`src/rtl/cv32e41s_mult_arbiter.sv`:
```
// Round-robin arbiter sharing one cv32e41s_mult datapath between NUM_REQ requesters.
// Optional: define CV32E41S_MULT_ARB_BYPASS_EN to return a result in its completion cycle.
package cv32e41s_mult_arbiter_pkg;
   typedef enum logic [1:0] {
      MUL_M32 = 2'b00,
      MUL_H   = 2'b11
   } mul_opcode_e;
endpackage

module cv32e41s_mult_arbiter
   import cv32e41s_mult_arbiter_pkg::*;
#(
   parameter int unsigned NUM_REQ = 2,
   parameter int unsigned ID_W    = $clog2(NUM_REQ)
) (
   input  logic               clk,
   input  logic               rst,
   input  logic [NUM_REQ-1:0] req_valid_i,
   output logic [NUM_REQ-1:0] req_ready_o,
   input  mul_opcode_e        req_operator_i    [NUM_REQ],
   input  logic [1:0]         req_signed_mode_i [NUM_REQ],
   input  logic [31:0]        req_op_a_i        [NUM_REQ],
   input  logic [31:0]        req_op_b_i        [NUM_REQ],
   input  logic [NUM_REQ-1:0] req_kill_i,
   output logic               rsp_valid_o,
   input  logic               rsp_ready_i,
   output logic [ID_W-1:0]    rsp_id_o,
   output logic [31:0]        rsp_result_o,
   output logic               mul_valid_o,
   output mul_opcode_e        mul_operator_o,
   output logic [1:0]         mul_signed_mode_o,
   output logic [31:0]        mul_op_a_o,
   output logic [31:0]        mul_op_b_o,
   input  logic [31:0]        mul_result_i,
   input  logic               mul_valid_i,
   input  logic               mul_ready_i,
   output logic               mul_ready_o,
   output logic               busy_o
);

   localparam int unsigned DATA_W = 32;

   typedef enum logic [1:0] {
      IDLE = 2'b00,
      BUSY = 2'b01,
      RESP = 2'b10
   } state_e;

   state_e              state_q, state_d;
   logic [ID_W-1:0]     rr_ptr_q, rr_ptr_d;
   logic [ID_W-1:0]     id_q, id_d;
   mul_opcode_e         operator_q, operator_d;
   logic [1:0]          mode_q, mode_d;
   logic [DATA_W-1:0]   op_a_q, op_a_d;
   logic [DATA_W-1:0]   op_b_q, op_b_d;
   logic [DATA_W-1:0]   result_q, result_d;

   logic [NUM_REQ-1:0]  eligible;
   logic [ID_W-1:0]     grant_id;
   logic                kill_owner;

   // First eligible requester scanning upward from ptr, wrapping modulo NUM_REQ.
   function automatic logic [ID_W-1:0] rr_pick(input logic [NUM_REQ-1:0] elig,
                                                 input logic [ID_W-1:0]    ptr);
      logic [ID_W-1:0] pick;
      logic            found;
      int unsigned     idx;
      pick  = ptr;
      found = 1'b0;
      for (int unsigned k = 0; k < NUM_REQ; k++) begin
         idx = (32'(ptr) + k) % NUM_REQ;
         if (!found && elig[ID_W'(idx)]) begin
            found = 1'b1;
            pick  = ID_W'(idx);
         end
      end
      return pick;
   endfunction

   always_comb begin
      state_d      = state_q;
      rr_ptr_d     = rr_ptr_q;
      id_d         = id_q;
      operator_d   = operator_q;
      mode_d       = mode_q;
      op_a_d       = op_a_q;
      op_b_d       = op_b_q;
      result_d     = result_q;
      req_ready_o  = '0;
      mul_valid_o  = 1'b0;
      mul_ready_o  = 1'b0;
      rsp_valid_o  = 1'b0;
      rsp_result_o = result_q;
      eligible     = req_valid_i & ~req_kill_i;
      grant_id     = rr_pick(eligible, rr_ptr_q);
      kill_owner   = req_kill_i[id_q];

      unique case (state_q)
         IDLE: begin
            // Grants are suppressed while reset is held so every output reads 0.
            if ((|eligible) && !rst) begin
               req_ready_o[grant_id] = 1'b1;
               id_d       = grant_id;
               operator_d = req_operator_i[grant_id];
               mode_d     = req_signed_mode_i[grant_id];
               op_a_d     = req_op_a_i[grant_id];
               op_b_d     = req_op_b_i[grant_id];
               rr_ptr_d   = ID_W'((32'(grant_id) + 32'd1) % NUM_REQ);
               state_d    = BUSY;
            end
         end
         BUSY: begin
            // Dropping valid on kill resets the multiplier sequence in the same cycle.
            mul_valid_o = !kill_owner;
            mul_ready_o = 1'b1;
            if (kill_owner) begin
               state_d = IDLE;
            end else if (mul_valid_i) begin
               result_d = mul_result_i;
`ifdef CV32E41S_MULT_ARB_BYPASS_EN
               if (rsp_ready_i) begin
                  rsp_valid_o  = 1'b1;
                  rsp_result_o = mul_result_i;
                  state_d      = IDLE;
               end else begin
                  state_d = RESP;
               end
`else
               state_d = RESP;
`endif
            end
         end
         RESP: begin
            rsp_valid_o = !kill_owner;
            if (kill_owner || rsp_ready_i) begin
               state_d = IDLE;
            end
         end
         default: state_d = IDLE;
      endcase
   end

   always_ff @(posedge clk or posedge rst) begin
      if (rst) begin
         state_q    <= IDLE;
         rr_ptr_q   <= '0;
         id_q       <= '0;
         operator_q <= MUL_M32;
         mode_q     <= '0;
         op_a_q     <= '0;
         op_b_q     <= '0;
         result_q   <= '0;
      end else begin
         state_q    <= state_d;
         rr_ptr_q   <= rr_ptr_d;
         id_q       <= id_d;
         operator_q <= operator_d;
         mode_q     <= mode_d;
         op_a_q     <= op_a_d;
         op_b_q     <= op_b_d;
         result_q   <= result_d;
      end
   end

   assign rsp_id_o          = id_q;
   assign mul_operator_o    = operator_q;
   assign mul_signed_mode_o = mode_q;
   assign mul_op_a_o        = op_a_q;
   assign mul_op_b_o        = op_b_q;
   assign busy_o            = (state_q != IDLE);

   a_ready_onehot0: assert property (@(posedge clk) disable iff (rst)
      $onehot0(req_ready_o));

   a_operands_stable: assert property (@(posedge clk) disable iff (rst)
      (state_q == BUSY && state_d == BUSY) |=>
         $stable({mul_operator_o, mul_signed_mode_o, mul_op_a_o, mul_op_b_o}));

   a_mul_ready_idle: assert property (@(posedge clk) disable iff (rst)
      !mul_valid_o |-> mul_ready_i);

endmodule

```
`config.mk`:
```
export PLATFORM = ihp-sg13g2
export DESIGN_NAME = cv32e41s_mult_arbiter
export DESIGN_NICKNAME = d
export VERILOG_FILES = /design/src/rtl/cv32e41s_mult_arbiter.sv
export SDC_FILE = /design/constraint.sdc
export NUM_CORES = 1
export LEC_CHECK = 0
export BUFFER_PORTS_ARGS = -buffer_cell sg13g2_buf_2
export CORE_ASPECT_RATIO = 1.4
export CORE_MARGIN = 20
export CORE_UTILIZATION = 40
export DETAILED_ROUTE_END_ITERATION = 10
export PLACE_DENSITY = 0.68
export SYNTH_ARGS = -nofsm -noshare
export SYNTH_HDL_FRONTEND = slang
export SYNTH_SLANG_ARGS = --single-unit
```
`constraint.sdc`:
```
create_clock -name clk -period 6.5 [get_ports clk]
set_input_delay 1.3 -clock clk [delete_from_list [all_inputs] [get_ports clk]]
set_output_delay 1.3 -clock clk [all_outputs]
set_load 0.005 [all_outputs]
```
Yosys cells after proc, flatten, opt, wreduce, memory -nomap -nowiden:

Cells that the tools add are included.

* register bits after elaboration: 104
* bits of input ports: 177
* output and inout port bits: 107
* logic and storage cells: 70

* $add $sub $neg: 2
* order comparisons: 6
* equal/unequal tests: 5
* mux-type cells: 32
* bitwise logic cells: 4
* reductions and logical operators: 13

Operators by type and width (count)
* $mux 32: 6
* $mux 2: 12
* $mux 1: 12
* $lt 1x2->1 const B: 4
* $pmux 2 s3: 1
* $reduce_and 3->1: 2
* $ne 2x2->1 const B: 2
* $logic_and 1x1->1: 3
* $logic_not 1->1: 3
* $ne 3x3->1 const B: 1
* $add 1x1->1 const B: 2
* $and 2x2->2: 1
* $eq 2x1->1 const B: 1
* $eq 2x2->1 const B: 1
* $ge 2x2->1 const B: 1
* $logic_not 2->1: 1
* $not 1->2: 1
* $not 2->2: 1
* $reduce_and 2->1: 1
* $reduce_bool 2->1: 1
* $reduce_or 2->1: 1
* $demux 1 s1: 1
* $ge 1x1->1 const B: 1
* $logic_or 1x1->1: 1
* $not 1->1: 1

Depth between registers and ports, before layout:

Gate-level depths: netlist of run 1.

* depth in word-level cells: 14
* mapped depth: 8
* gate-level depth less buffers: 4

Worst setup path before layout of run 1:

OpenSTA, ideal clock, no wires.

* path type: input-to-output
* start: in req_valid_i[1]
* end: out req_ready_o[0]
* arrival: 1835 ps
* data required time: 5200 ps
* setup slack: 3365 ps
* cell stages on the path: 6
* path buffers: 2
* cells stage by stage: nor2b_2 > a21oi_1 > buf_2 > buf_1 > nor2_1 > nor2_1

* word-level cells in the longest chain between the ends: 13
* elaborated cells on any way between the ends: 18
* classes of those cells: 2 x order compare; 10 x mux; 1 x bitwise; 5 x reduce/logical

Ends and longest elaborated chain
* start, declared: RTL line 18 `input logic [NUM_REQ-1:0] req_valid_i,`
* $and 2x2->2 (*): RTL line 94 `eligible = req_valid_i & ~req_kill_i;`
* $mux 1 (implied by the code) (2 in a row): RTL line 72 `if (!found && elig[ID_W'(idx)]) begin`
* $mux 1: RTL line 72
* $logic_not 1->1: RTL line 72
* $logic_and 1x1->1: RTL line 72
* $mux 1: RTL line 72
* $lt 1x2->1 (implied by the code) / $ge 1x1->1 (equally long branches): RTL line 102 `req_ready_o[grant_id] = 1'b1;`
* $logic_and 1x1->1 (implied by the code): RTL line 102
* $mux 1 (implied by the code): RTL line 102
* $demux 1 s1: RTL line 102
* $mux 2 (*): RTL line 101 `if ((|eligible) && !rst) begin`
* $mux 2 (*): RTL line 98 `unique case (state_q)`
* end, declared: RTL line 19 `output logic [NUM_REQ-1:0] req_ready_o,`

Every way passes the cells marked *; elsewhere a longest branch is shown, timed or not. The select of a mux whose other input is x is not followed.

Final worst setup path of run 1:

Same ends and word-level chain as after synthesis.

==> results of run 1 <==
cell usage after synthesis:
| library cell | instances | area share (%) |
|---|---|---|
| nor2b_1 | 1 | 0.089 |
| inv_4 | 1 | 0.11 |
| o21ai_1 | 71 | 6.4 |
| buf_1 | 22 | 1.6 |
| a22oi_1 | 68 | 7.3 |
| or2_1 | 1 | 0.089 |
| buf_4 | 10 | 1.4 |
| nor3_1 | 3 | 0.27 |
| nor3_2 | 1 | 0.16 |
| nor2_1 | 4 | 0.29 |
| nand2b_1 | 2 | 0.18 |
| inv_1 | 139 | 7.5 |
| dfrbpq_1 | 104 | 50 |
| buf_2 | 20 | 1.8 |
| nor2b_2 | 3 | 0.38 |
| buf_16 | 5 | 2.2 |
| and2_1 | 1 | 0.089 |
| mux2_1 | 33 | 5.9 |
| buf_8 | 2 | 0.47 |
| a21oi_2 | 20 | 2.9 |
| a21oi_1 | 119 | 11 |
| a21o_1 | 1 | 0.13 |
cells by family (layout without fill, tap and decap cells):
group / after synthesis / in the layout / synth area share (%)
simple gates: 16 / 16 / 1.54
compound gates: 279 / 279 / 27.3
mux: 33 / 33 / 5.90
buf+inv: 199 / 541 / 15.1
flops: 104 / 104 / 50.2
per-layer routing:
metal | global-route usage (%) | up-vias | share of wire, %
Metal1 | - | 2870 | -
Metal2 | 21.6 | 2450 | 50
Metal3 | 15.4 | 61 | 49
Metal4 | 0 | 0 | 1.3
Metal5 | 0 | - | 0
layout make-up:
cell class,count,area [um^2],area share [%]
Sequential cell,104,5090,38.0
Multi-Input combinational cell,328,3520,26.2
Timing Repair Buffer,376,3240,24.2
Inverter,140,767,5.72
Clock buffer,17,749,5.58
Clock inverter,8,43.5,0.325
tightest hold or removal path: stages (launching register included):
cell      delay (ps)
dfrbpq_1         180
inv_1             30
a22oi_1           50
final timing paths:
| kind | start | to | cells after the start |
|---|---|---|---|
| worst max register to register | rr_ptr_q | mul_op_a_o[2] | 8 |
| worst max-delay path | req_valid_i[1] | req_ready_o[0] | 7 |
| worst min-delay path | mul_op_b_o[12] | mul_op_b_o[12] | 2 |
| max in group asynchronous | rst | mul_op_a_o[9] | 7 |
| min in group asynchronous | rst | mul_op_b_o[15] | 2 |
| worst min register to register | mul_op_b_o[12] | mul_op_b_o[12] | 2 |
where the power goes:
part,switching [mW],total (mW),internal (mW)
clock,0.191,0.564,0.372
combinational,0.297,0.597,0.299
sequential,0.0779,1.27,1.19
total,0.566,2.43,1.86
metrics by stage:
| stage | instance area [um^2] | setup WS, ps | cells | util, % |
|---|---|---|---|---|
| floorplan | 10100 | 3200 | 631 | - |
| global placement | 12600 | 2920 | 948 | 50.7 |
| detailed placement | 12600 | 2900 | 948 | 50.7 |
| CTS | 13400 | 2890 | 973 | 53.9 |
| global route | 13400 | 2800 | 973 | 53.9 |
| finish | 13400 | 2910 | 973 | 53.9 |
sequential cells by signal, summed over array words and instances, names as in the netlist:
signal / count
rsp_result_o: 32
rr_ptr_q: 1
mul_signed_mode_o: 2
rsp_id_o: 1
mul_op_a_o: 32
mul_op_b_o: 32
state_q: 2
mul_operator_o: 2
==> flow_metrics.env, run 1 <==
export IMPL_outcome="finished with violations"
export IMPL_violations="fanout limit"
export IMPL_path_clk_slew_ps=30
export IMPL_io_pins=284
export IMPL_fillers=1476
export IMPL_post_drt_via_cell_ratio=5.53
export IMPL_crit_family="buffers and inverters"
export IMPL_grt_util_all_layers_pct=9.05
export IMPL_crit_path_top_delay_cell="a21oi_1"
export IMPL_start_util_pct=40.8
export IMPL_fin_hold_ws_ps=294
export IMPL_worstSkewPairLatency_ps=300
export IMPL_die_w_um=175
export IMPL_critPathMaxStageDelay_ps=320
export IMPL_critPathRequiredTime_ps=5200
export IMPL_rsz0062_at_grt="false"
export IMPL_grt_overflow_total=0
export IMPL_worst_pin_slew_ps=386
export IMPL_path_cells="buf_2, nor2b_2, a21oi_1, buf_1, nor2_1, nor2_1, buf_2"
export IMPL_syn_to_final_growth_pct=32.3
export IMPL_drt_wl_total_um=27100
export IMPL_syn_num_nets=808
export IMPL_ys_ff_latch=104
export IMPL_setup_tns_ps=0
export IMPL_metal3_length_um=13200
export IMPL_min_period_over_period_pct=55.2
export IMPL_drv_fanout=1
export IMPL_leakage_nw=794
export IMPL_cts_tree="done"
export IMPL_n_tap_cell=0
export IMPL_grt_pass1_vias=5771
export IMPL_grt_max_degree=17
export IMPL_mostFrequentLayoutCells="buf_2 (282), inv_1 (147), a21oi_1 (119)"
export IMPL_cp_end_kind="primary output"
export IMPL_num_vias=5381
export IMPL_ant_nets=0
export IMPL_cts_hold_fix_buffers=0
export IMPL_synth_area_um2=10100
export IMPL_wl_metal2_um=13500
export IMPL_yosysSeqAreaShare_pct=50.2
export IMPL_ir_drop_mv=1.62
export IMPL_max_freq_ghz=0.279
export IMPL_hold_violations=0
export IMPL_num_rows=49
export IMPL_ys_types=22
export IMPL_io_buffer_count=282
export IMPL_slew_viol_final=0
export IMPL_power_density_nw_per_um2=181
export IMPL_core_um2=24900
export IMPL_drtIter0Drc=212
export IMPL_grt_first_pass_wirelength_um=40400
export IMPL_cts_root_buf="buf_8"
export IMPL_critical_path_class="in2out"
export IMPL_drc=0
export IMPL_layout_commonest_cell="buf_2"
export IMPL_cts_setup_buffers=0
export IMPL_synthesis_instances=631
export IMPL_layout_nets=1144
export IMPL_dp_hpwl_um=22700
export IMPL_start_kind="input pin"
export IMPL_cts_resized=0
export IMPL_antenna_found_initial=0
export IMPL_maxCapViolCount=0
export IMPL_wl_metal4_um=348
export IMPL_drive_gt1_share_pct=33.3
export IMPL_ff2ff_setup_slack_ps=4710
export IMPL_maxSlewHeadroom_pct=84.6
export IMPL_drt_pass1_iter_count=4
export IMPL_hold_path_class="reg2reg"
export IMPL_dieArea_um2=39900
export IMPL_power_mw=2.43
export IMPL_finalSetupViolCount=0
export IMPL_cts_buffers=17
export IMPL_min_period_ps=3590
export IMPL_avgSynthCellArea_um2=16.1
export IMPL_cts_sinks=104
export IMPL_diodes=0
export IMPL_cts_buffer_depth=2
export IMPL_cp_arrival_ps=2290
export IMPL_path_max_fanout=8
export IMPL_htreeDepth=4
export IMPL_drt_wirelength_per_cell_um=27.9
export IMPL_yosysWarnings=1
export IMPL_die_h_um=228
export IMPL_critPathBufInv=3
export IMPL_place_gp_congestion=0.604
export IMPL_skew_ps=3.32
Note: power is estimated with default switching activity, not from simulation.
==> run 2, diff against run 1 <==
Settings changed: PLACE_DENSITY 0.68 to 0.71.
Clock period 6.5 ns to 3.2 ns, I/O delays scaled along.
==> run 2 against run 1 <==
The run still ends with fanout limit unresolved. Cell area is essentially flat. First-iteration DRC count grew 61%. Hold slack is essentially flat. Die area is the same. Sequential power grew 100%. Cell count shrank 0.10%. Highest routed layer unchanged.
==> flow_metrics.env, run 2 (synthesis results as in run 1) <==
export IMPL_violations="fanout limit"
export IMPL_drive_gt1_share_pct=33.6
export IMPL_cts_setup_buffers=0
export IMPL_critPathBufInv=3
export IMPL_wl_metal2_um=13900
export IMPL_power_density_nw_per_um2=367
export IMPL_io_pins=284
export IMPL_dr_max_layer_used="Metal4"
export IMPL_leakage_nw=804
export IMPL_max_freq_ghz=0.456
export IMPL_drtIter0Drc=342
export IMPL_cts_root_buf="buf_8"
export IMPL_layout_nets=1143
export IMPL_cts_buffer_depth=2
export IMPL_place_gp_congestion=0.586
export IMPL_multi_input_area_um2=3520
export IMPL_syn_to_final_growth_pct=32.2
export IMPL_hold_violations=0
export IMPL_worstSkewPairLatency_ps=290
export IMPL_path_clk_slew_ps=30
export IMPL_dp_hpwl_um=22700
export IMPL_mostFrequentLayoutCells="buf_2 (285), inv_1 (147), a21oi_1 (119)"
export IMPL_critPathMaxStageDelay_ps=280
export IMPL_crit_path_top_delay_cell="a21oi_1"
export IMPL_min_period_over_period_pct=68.5
export IMPL_slew_viol_final=0
export IMPL_antenna_found_initial=0
export IMPL_drt_wl_total_um=27400
export IMPL_grt_util_all_layers_pct=9.06
export IMPL_cts_buffers=17
export IMPL_rsz0062_at_grt="false"
export IMPL_hold_path_class="reg2reg"
export IMPL_ir_drop_mv=7.80
export IMPL_cts_hold_fix_buffers=0
export IMPL_dieArea_um2=39900
export IMPL_finalSetupViolCount=0
export IMPL_drt_pass1_iter_count=4
export IMPL_n_tap_cell=0
export IMPL_outcome="finished with violations"
export IMPL_num_vias=5422
export IMPL_drt_wirelength_per_cell_um=28.2
export IMPL_min_period_ps=2190
export IMPL_layout_commonest_cell="buf_2"
export IMPL_fillers=1431
export IMPL_critical_path_class="in2out"
export IMPL_ant_nets=0
export IMPL_maxSlewHeadroom_pct=82.8
export IMPL_grt_first_pass_wirelength_um=40300
export IMPL_critPathRequiredTime_ps=2560
export IMPL_cp_end_kind="primary output"
export IMPL_io_buffer_count=282
export IMPL_core_um2=24900
export IMPL_start_util_pct=40.8
export IMPL_drc=0
export IMPL_skew_ps=3.21
export IMPL_num_rows=49
export IMPL_start_kind="input pin"
export IMPL_placed_cells=947
export IMPL_die_h_um=228
export IMPL_crit_family="buffers and inverters"
export IMPL_wl_metal4_um=1030
export IMPL_drv_fanout=1
export IMPL_timing_final_ws_setup_ps=1010
export IMPL_die_w_um=175
export IMPL_cp_num_cells=7
export IMPL_cts_sinks=104
export IMPL_htreeDepth=4
export IMPL_grt_pass1_vias=5515
export IMPL_diodes=0
export IMPL_metal3_length_um=12500
export IMPL_post_place_ws_ps=819
export IMPL_cp_arrival_ps=1550
export IMPL_path_cells="buf_2, nor2b_2, a21oi_1, buf_1, nor2_1, nor2_1, buf_2"
export IMPL_path_max_fanout=7
export IMPL_cts_resized=0
export IMPL_ff_latch_area_um2=5090
export IMPL_worst_pin_slew_ps=432
export IMPL_post_drt_via_cell_ratio=5.58
export IMPL_ff2ff_path_depth=7
export IMPL_maxCapViolCount=0
export IMPL_cts_tree="done"
export IMPL_setup_tns_ps=0
export IMPL_grt_max_degree=17
export IMPL_instances_no_fill=972
export IMPL_hold_depth=2
export IMPL_grt_overflow_total=0
-- run 2: where the power goes --
part / internal, mW / switching, mW
clock network: 0.755 / 0.380
logic: 0.608 / 0.607
registers: 2.42 / 0.157
-- run 2: routing by layer --
layer | global-route usage (%) | up-vias
Metal5 | 0 | -
Metal3 | 14.5 | 142
Metal1 | - | 2872
Metal2 | 22.6 | 2408
Metal4 | 0.149 | 0
-- run 2: tightest hold or removal path, cell delays in order, from the launching register on --
cell,delay [ps]
dfrbpq_1,180
inv_1,30
a22oi_1,50
-- run 2: path summary, 6_finish.rpt --
| kind | startpoint | to | slack, ps |
|---|---|---|---|
| setup / recovery | req_valid_i[1] | req_ready_o[0] | 1010 |
| hold / removal | mul_op_b_o[23] | mul_op_b_o[23] | 290 |
| setup reg to reg | rr_ptr_q | mul_op_a_o[15] | 1560 |
| hold reg to reg | mul_op_b_o[23] | mul_op_b_o[23] | 290 |
| max in group asynchronous | rst | rsp_result_o[10] | 1720 |
| min in group asynchronous | rst | rr_ptr_q | 690 |
-- run 2: layout make-up --
type | count | share of cell area, %
repair buffers | 375 | 24.1
clock inverters | 8 | 0.325
flip-flops and latches | 104 | 38.0
clock buffers | 17 | 5.59
multi-input cells | 328 | 26.3
inverters | 140 | 5.72
-- run 2: per-stage QoR --
| stage | cell area, um^2 | hold WS [ps] | power, mW | utilization [%] |
|---|---|---|---|---|
| finish | 13400 | 293 | 4.92 | 53.9 |
| global route | 13400 | 307 | 5.16 | 53.9 |
| CTS | 13400 | 296 | 4.97 | 53.9 |
| detailed placement | 12600 | 287 | 3.81 | 50.7 |
| global placement | 12600 | 284 | 3.79 | 50.7 |
| floorplan | 10100 | 281 | 3.16 | - |
==> run 3, diff against run 2 <==
Clock period 3.2 ns to 1.77 ns, I/O delays scaled along.
==> run 3 against run 2 <==
The run still ends with fanout limit unresolved. Utilization up 0.93 points. Via count up 1.7%. Total power up 81%. Hold slack worse by 63 ps. Non-clock buffer count up 19. Critical path depth down 3. Global-route usage down 0.077 points. Clock-buffer cell count unchanged. Largest cell class unchanged.
==> flow_metrics.env, run 3 (synthesis results as in run 1) <==
export IMPL_hold_path_class="in2reg"
export IMPL_drtIter0Drc=273
export IMPL_max_freq_ghz=0.716
export IMPL_io_pins=284
export IMPL_drt_wl_total_um=27300
export IMPL_power_density_nw_per_um2=654
export IMPL_drv_fanout=1
export IMPL_n_tap_cell=0
export IMPL_placed_cells=966
export IMPL_multi_input_area_um2=3520
export IMPL_grt_overflow_total=0
export IMPL_post_place_ws_ps=202
export IMPL_cts_tree="done"
export IMPL_cts_resized=0
export IMPL_die_w_um=175
export IMPL_grt_first_pass_wirelength_um=39700
export IMPL_violations="fanout limit"
export IMPL_maxCapViolCount=0
export IMPL_setup_tns_ps=0
export IMPL_skew_ps=5.08
export IMPL_cts_buffer_depth=2
export IMPL_drt_pass1_iter_count=4
export IMPL_path_clk_slew_ps=30
export IMPL_dp_hpwl_um=22900
export IMPL_start_kind="flop"
export IMPL_ir_drop_mv=8.41
export IMPL_leakage_nw=794
export IMPL_htreeDepth=4
export IMPL_worst_pin_slew_ps=265
export IMPL_cp_arrival_ps=1040
export IMPL_num_rows=49
export IMPL_metal3_length_um=12000
export IMPL_finalSetupViolCount=0
export IMPL_layout_commonest_cell="buf_2"
export IMPL_timing_final_ws_setup_ps=373
export IMPL_hold_violations=0
export IMPL_fillers=1413
export IMPL_cts_sinks=104
export IMPL_hp_start="mul_valid_i"
export IMPL_post_drt_via_cell_ratio=5.56
export IMPL_min_period_over_period_pct=78.9
export IMPL_cts_setup_buffers=0
export IMPL_min_period_ps=1400
export IMPL_drive_gt1_share_pct=34.6
export IMPL_die_h_um=228
export IMPL_start_util_pct=40.8
export IMPL_grt_pass1_vias=5502
export IMPL_diodes=0
export IMPL_maxSlewHeadroom_pct=89.4
export IMPL_slew_viol_final=0
export IMPL_mostFrequentLayoutCells="buf_2 (293), inv_1 (146), a21oi_1 (119)"
export IMPL_grt_util_all_layers_pct=8.98
export IMPL_r2r_start="rsp_id_o"
export IMPL_layout_nets=1162
export IMPL_ant_nets=0
export IMPL_syn_to_final_growth_pct=34.5
export IMPL_instances_no_fill=991
export IMPL_worstSkewPairLatency_ps=290
export IMPL_place_gp_congestion=0.584
export IMPL_drc=0
export IMPL_ff2ff_setup_slack_ps=390
export IMPL_outcome="finished with violations"
export IMPL_worstSetupStartpoint="state_q[0]"
export IMPL_ff_latch_area_um2=5090
export IMPL_critical_path_class="reg2out"
export IMPL_dieArea_um2=39900
export IMPL_cp_end_kind="primary output"
export IMPL_wl_metal2_um=14300
export IMPL_cts_root_buf="buf_8"
export IMPL_path_max_fanout=5
export IMPL_critPathRequiredTime_ps=1420
export IMPL_rsz0062_at_grt="false"
export IMPL_cts_hold_fix_buffers=0
export IMPL_antenna_found_initial=0
export IMPL_wl_metal4_um=976
export IMPL_drt_wirelength_per_cell_um=27.5
export IMPL_grt_max_degree=17
export IMPL_io_buffer_count=282
export IMPL_num_vias=5513
export IMPL_cts_buffers=17
export IMPL_core_um2=24900
run 3: cell types whose count changed in the layout (fill, tap and decap cells not counted), sizes merged:
cell / previous run / this run
buf: 392 / 411
run 3: layer usage:
layer   GRT usage, %  part of all wire [%]  up-vias
Metal3          13.8                    44      148
Metal4        0.0688                   3.6        2
Metal2          23.3                    52     2448
Metal5             0                0.0073        -
Metal1             -                     -     2915
run 3: final cells by class:
type,instances,area share (%)
Timing Repair Buffer,394,25.4
Multi-Input combinational cell,328,25.8
Clock buffer,17,5.49
Inverter,140,5.64
Sequential cell,104,37.3
Clock inverter,8,0.319
run 3: through the flow:
step | utilization (%) | instance area, um^2 | power, mW | hold WS (ps)
floorplan | - | 10100 | 5.71 | 281
global placement | 51.6 | 12900 | 6.88 | 285
detailed placement | 51.6 | 12900 | 6.92 | 287
CTS | 54.8 | 13600 | 9.00 | 211
global route | 54.8 | 13600 | 9.35 | 206
finish | 54.8 | 13600 | 8.93 | 230
run 3: worst max-delay path, cell delays in order (launching register included):
cell      delay (ps)
dfrbpq_1         200
nor3_1           130
o21ai_1          170
nor3_2           130
buf_2            120
run 3: report_power, final:
group / switching [mW] / internal, mW
Combinational: 1.09 / 1.13
Sequential: 0.287 / 4.37
Clock: 0.684 / 1.37
Total: 2.06 / 6.86
run 3: path summary, 6_finish.rpt:
check | cells after the start | to
hold / removal | 2 | state_q[0]
setup reg to reg | 5 | rsp_result_o[14]
hold reg to reg | 2 | mul_op_b_o[14]
max in group asynchronous | 4 | mul_op_b_o[22]
setup / recovery | 4 | req_ready_o[1]
min in group asynchronous | 3 | state_q[1]
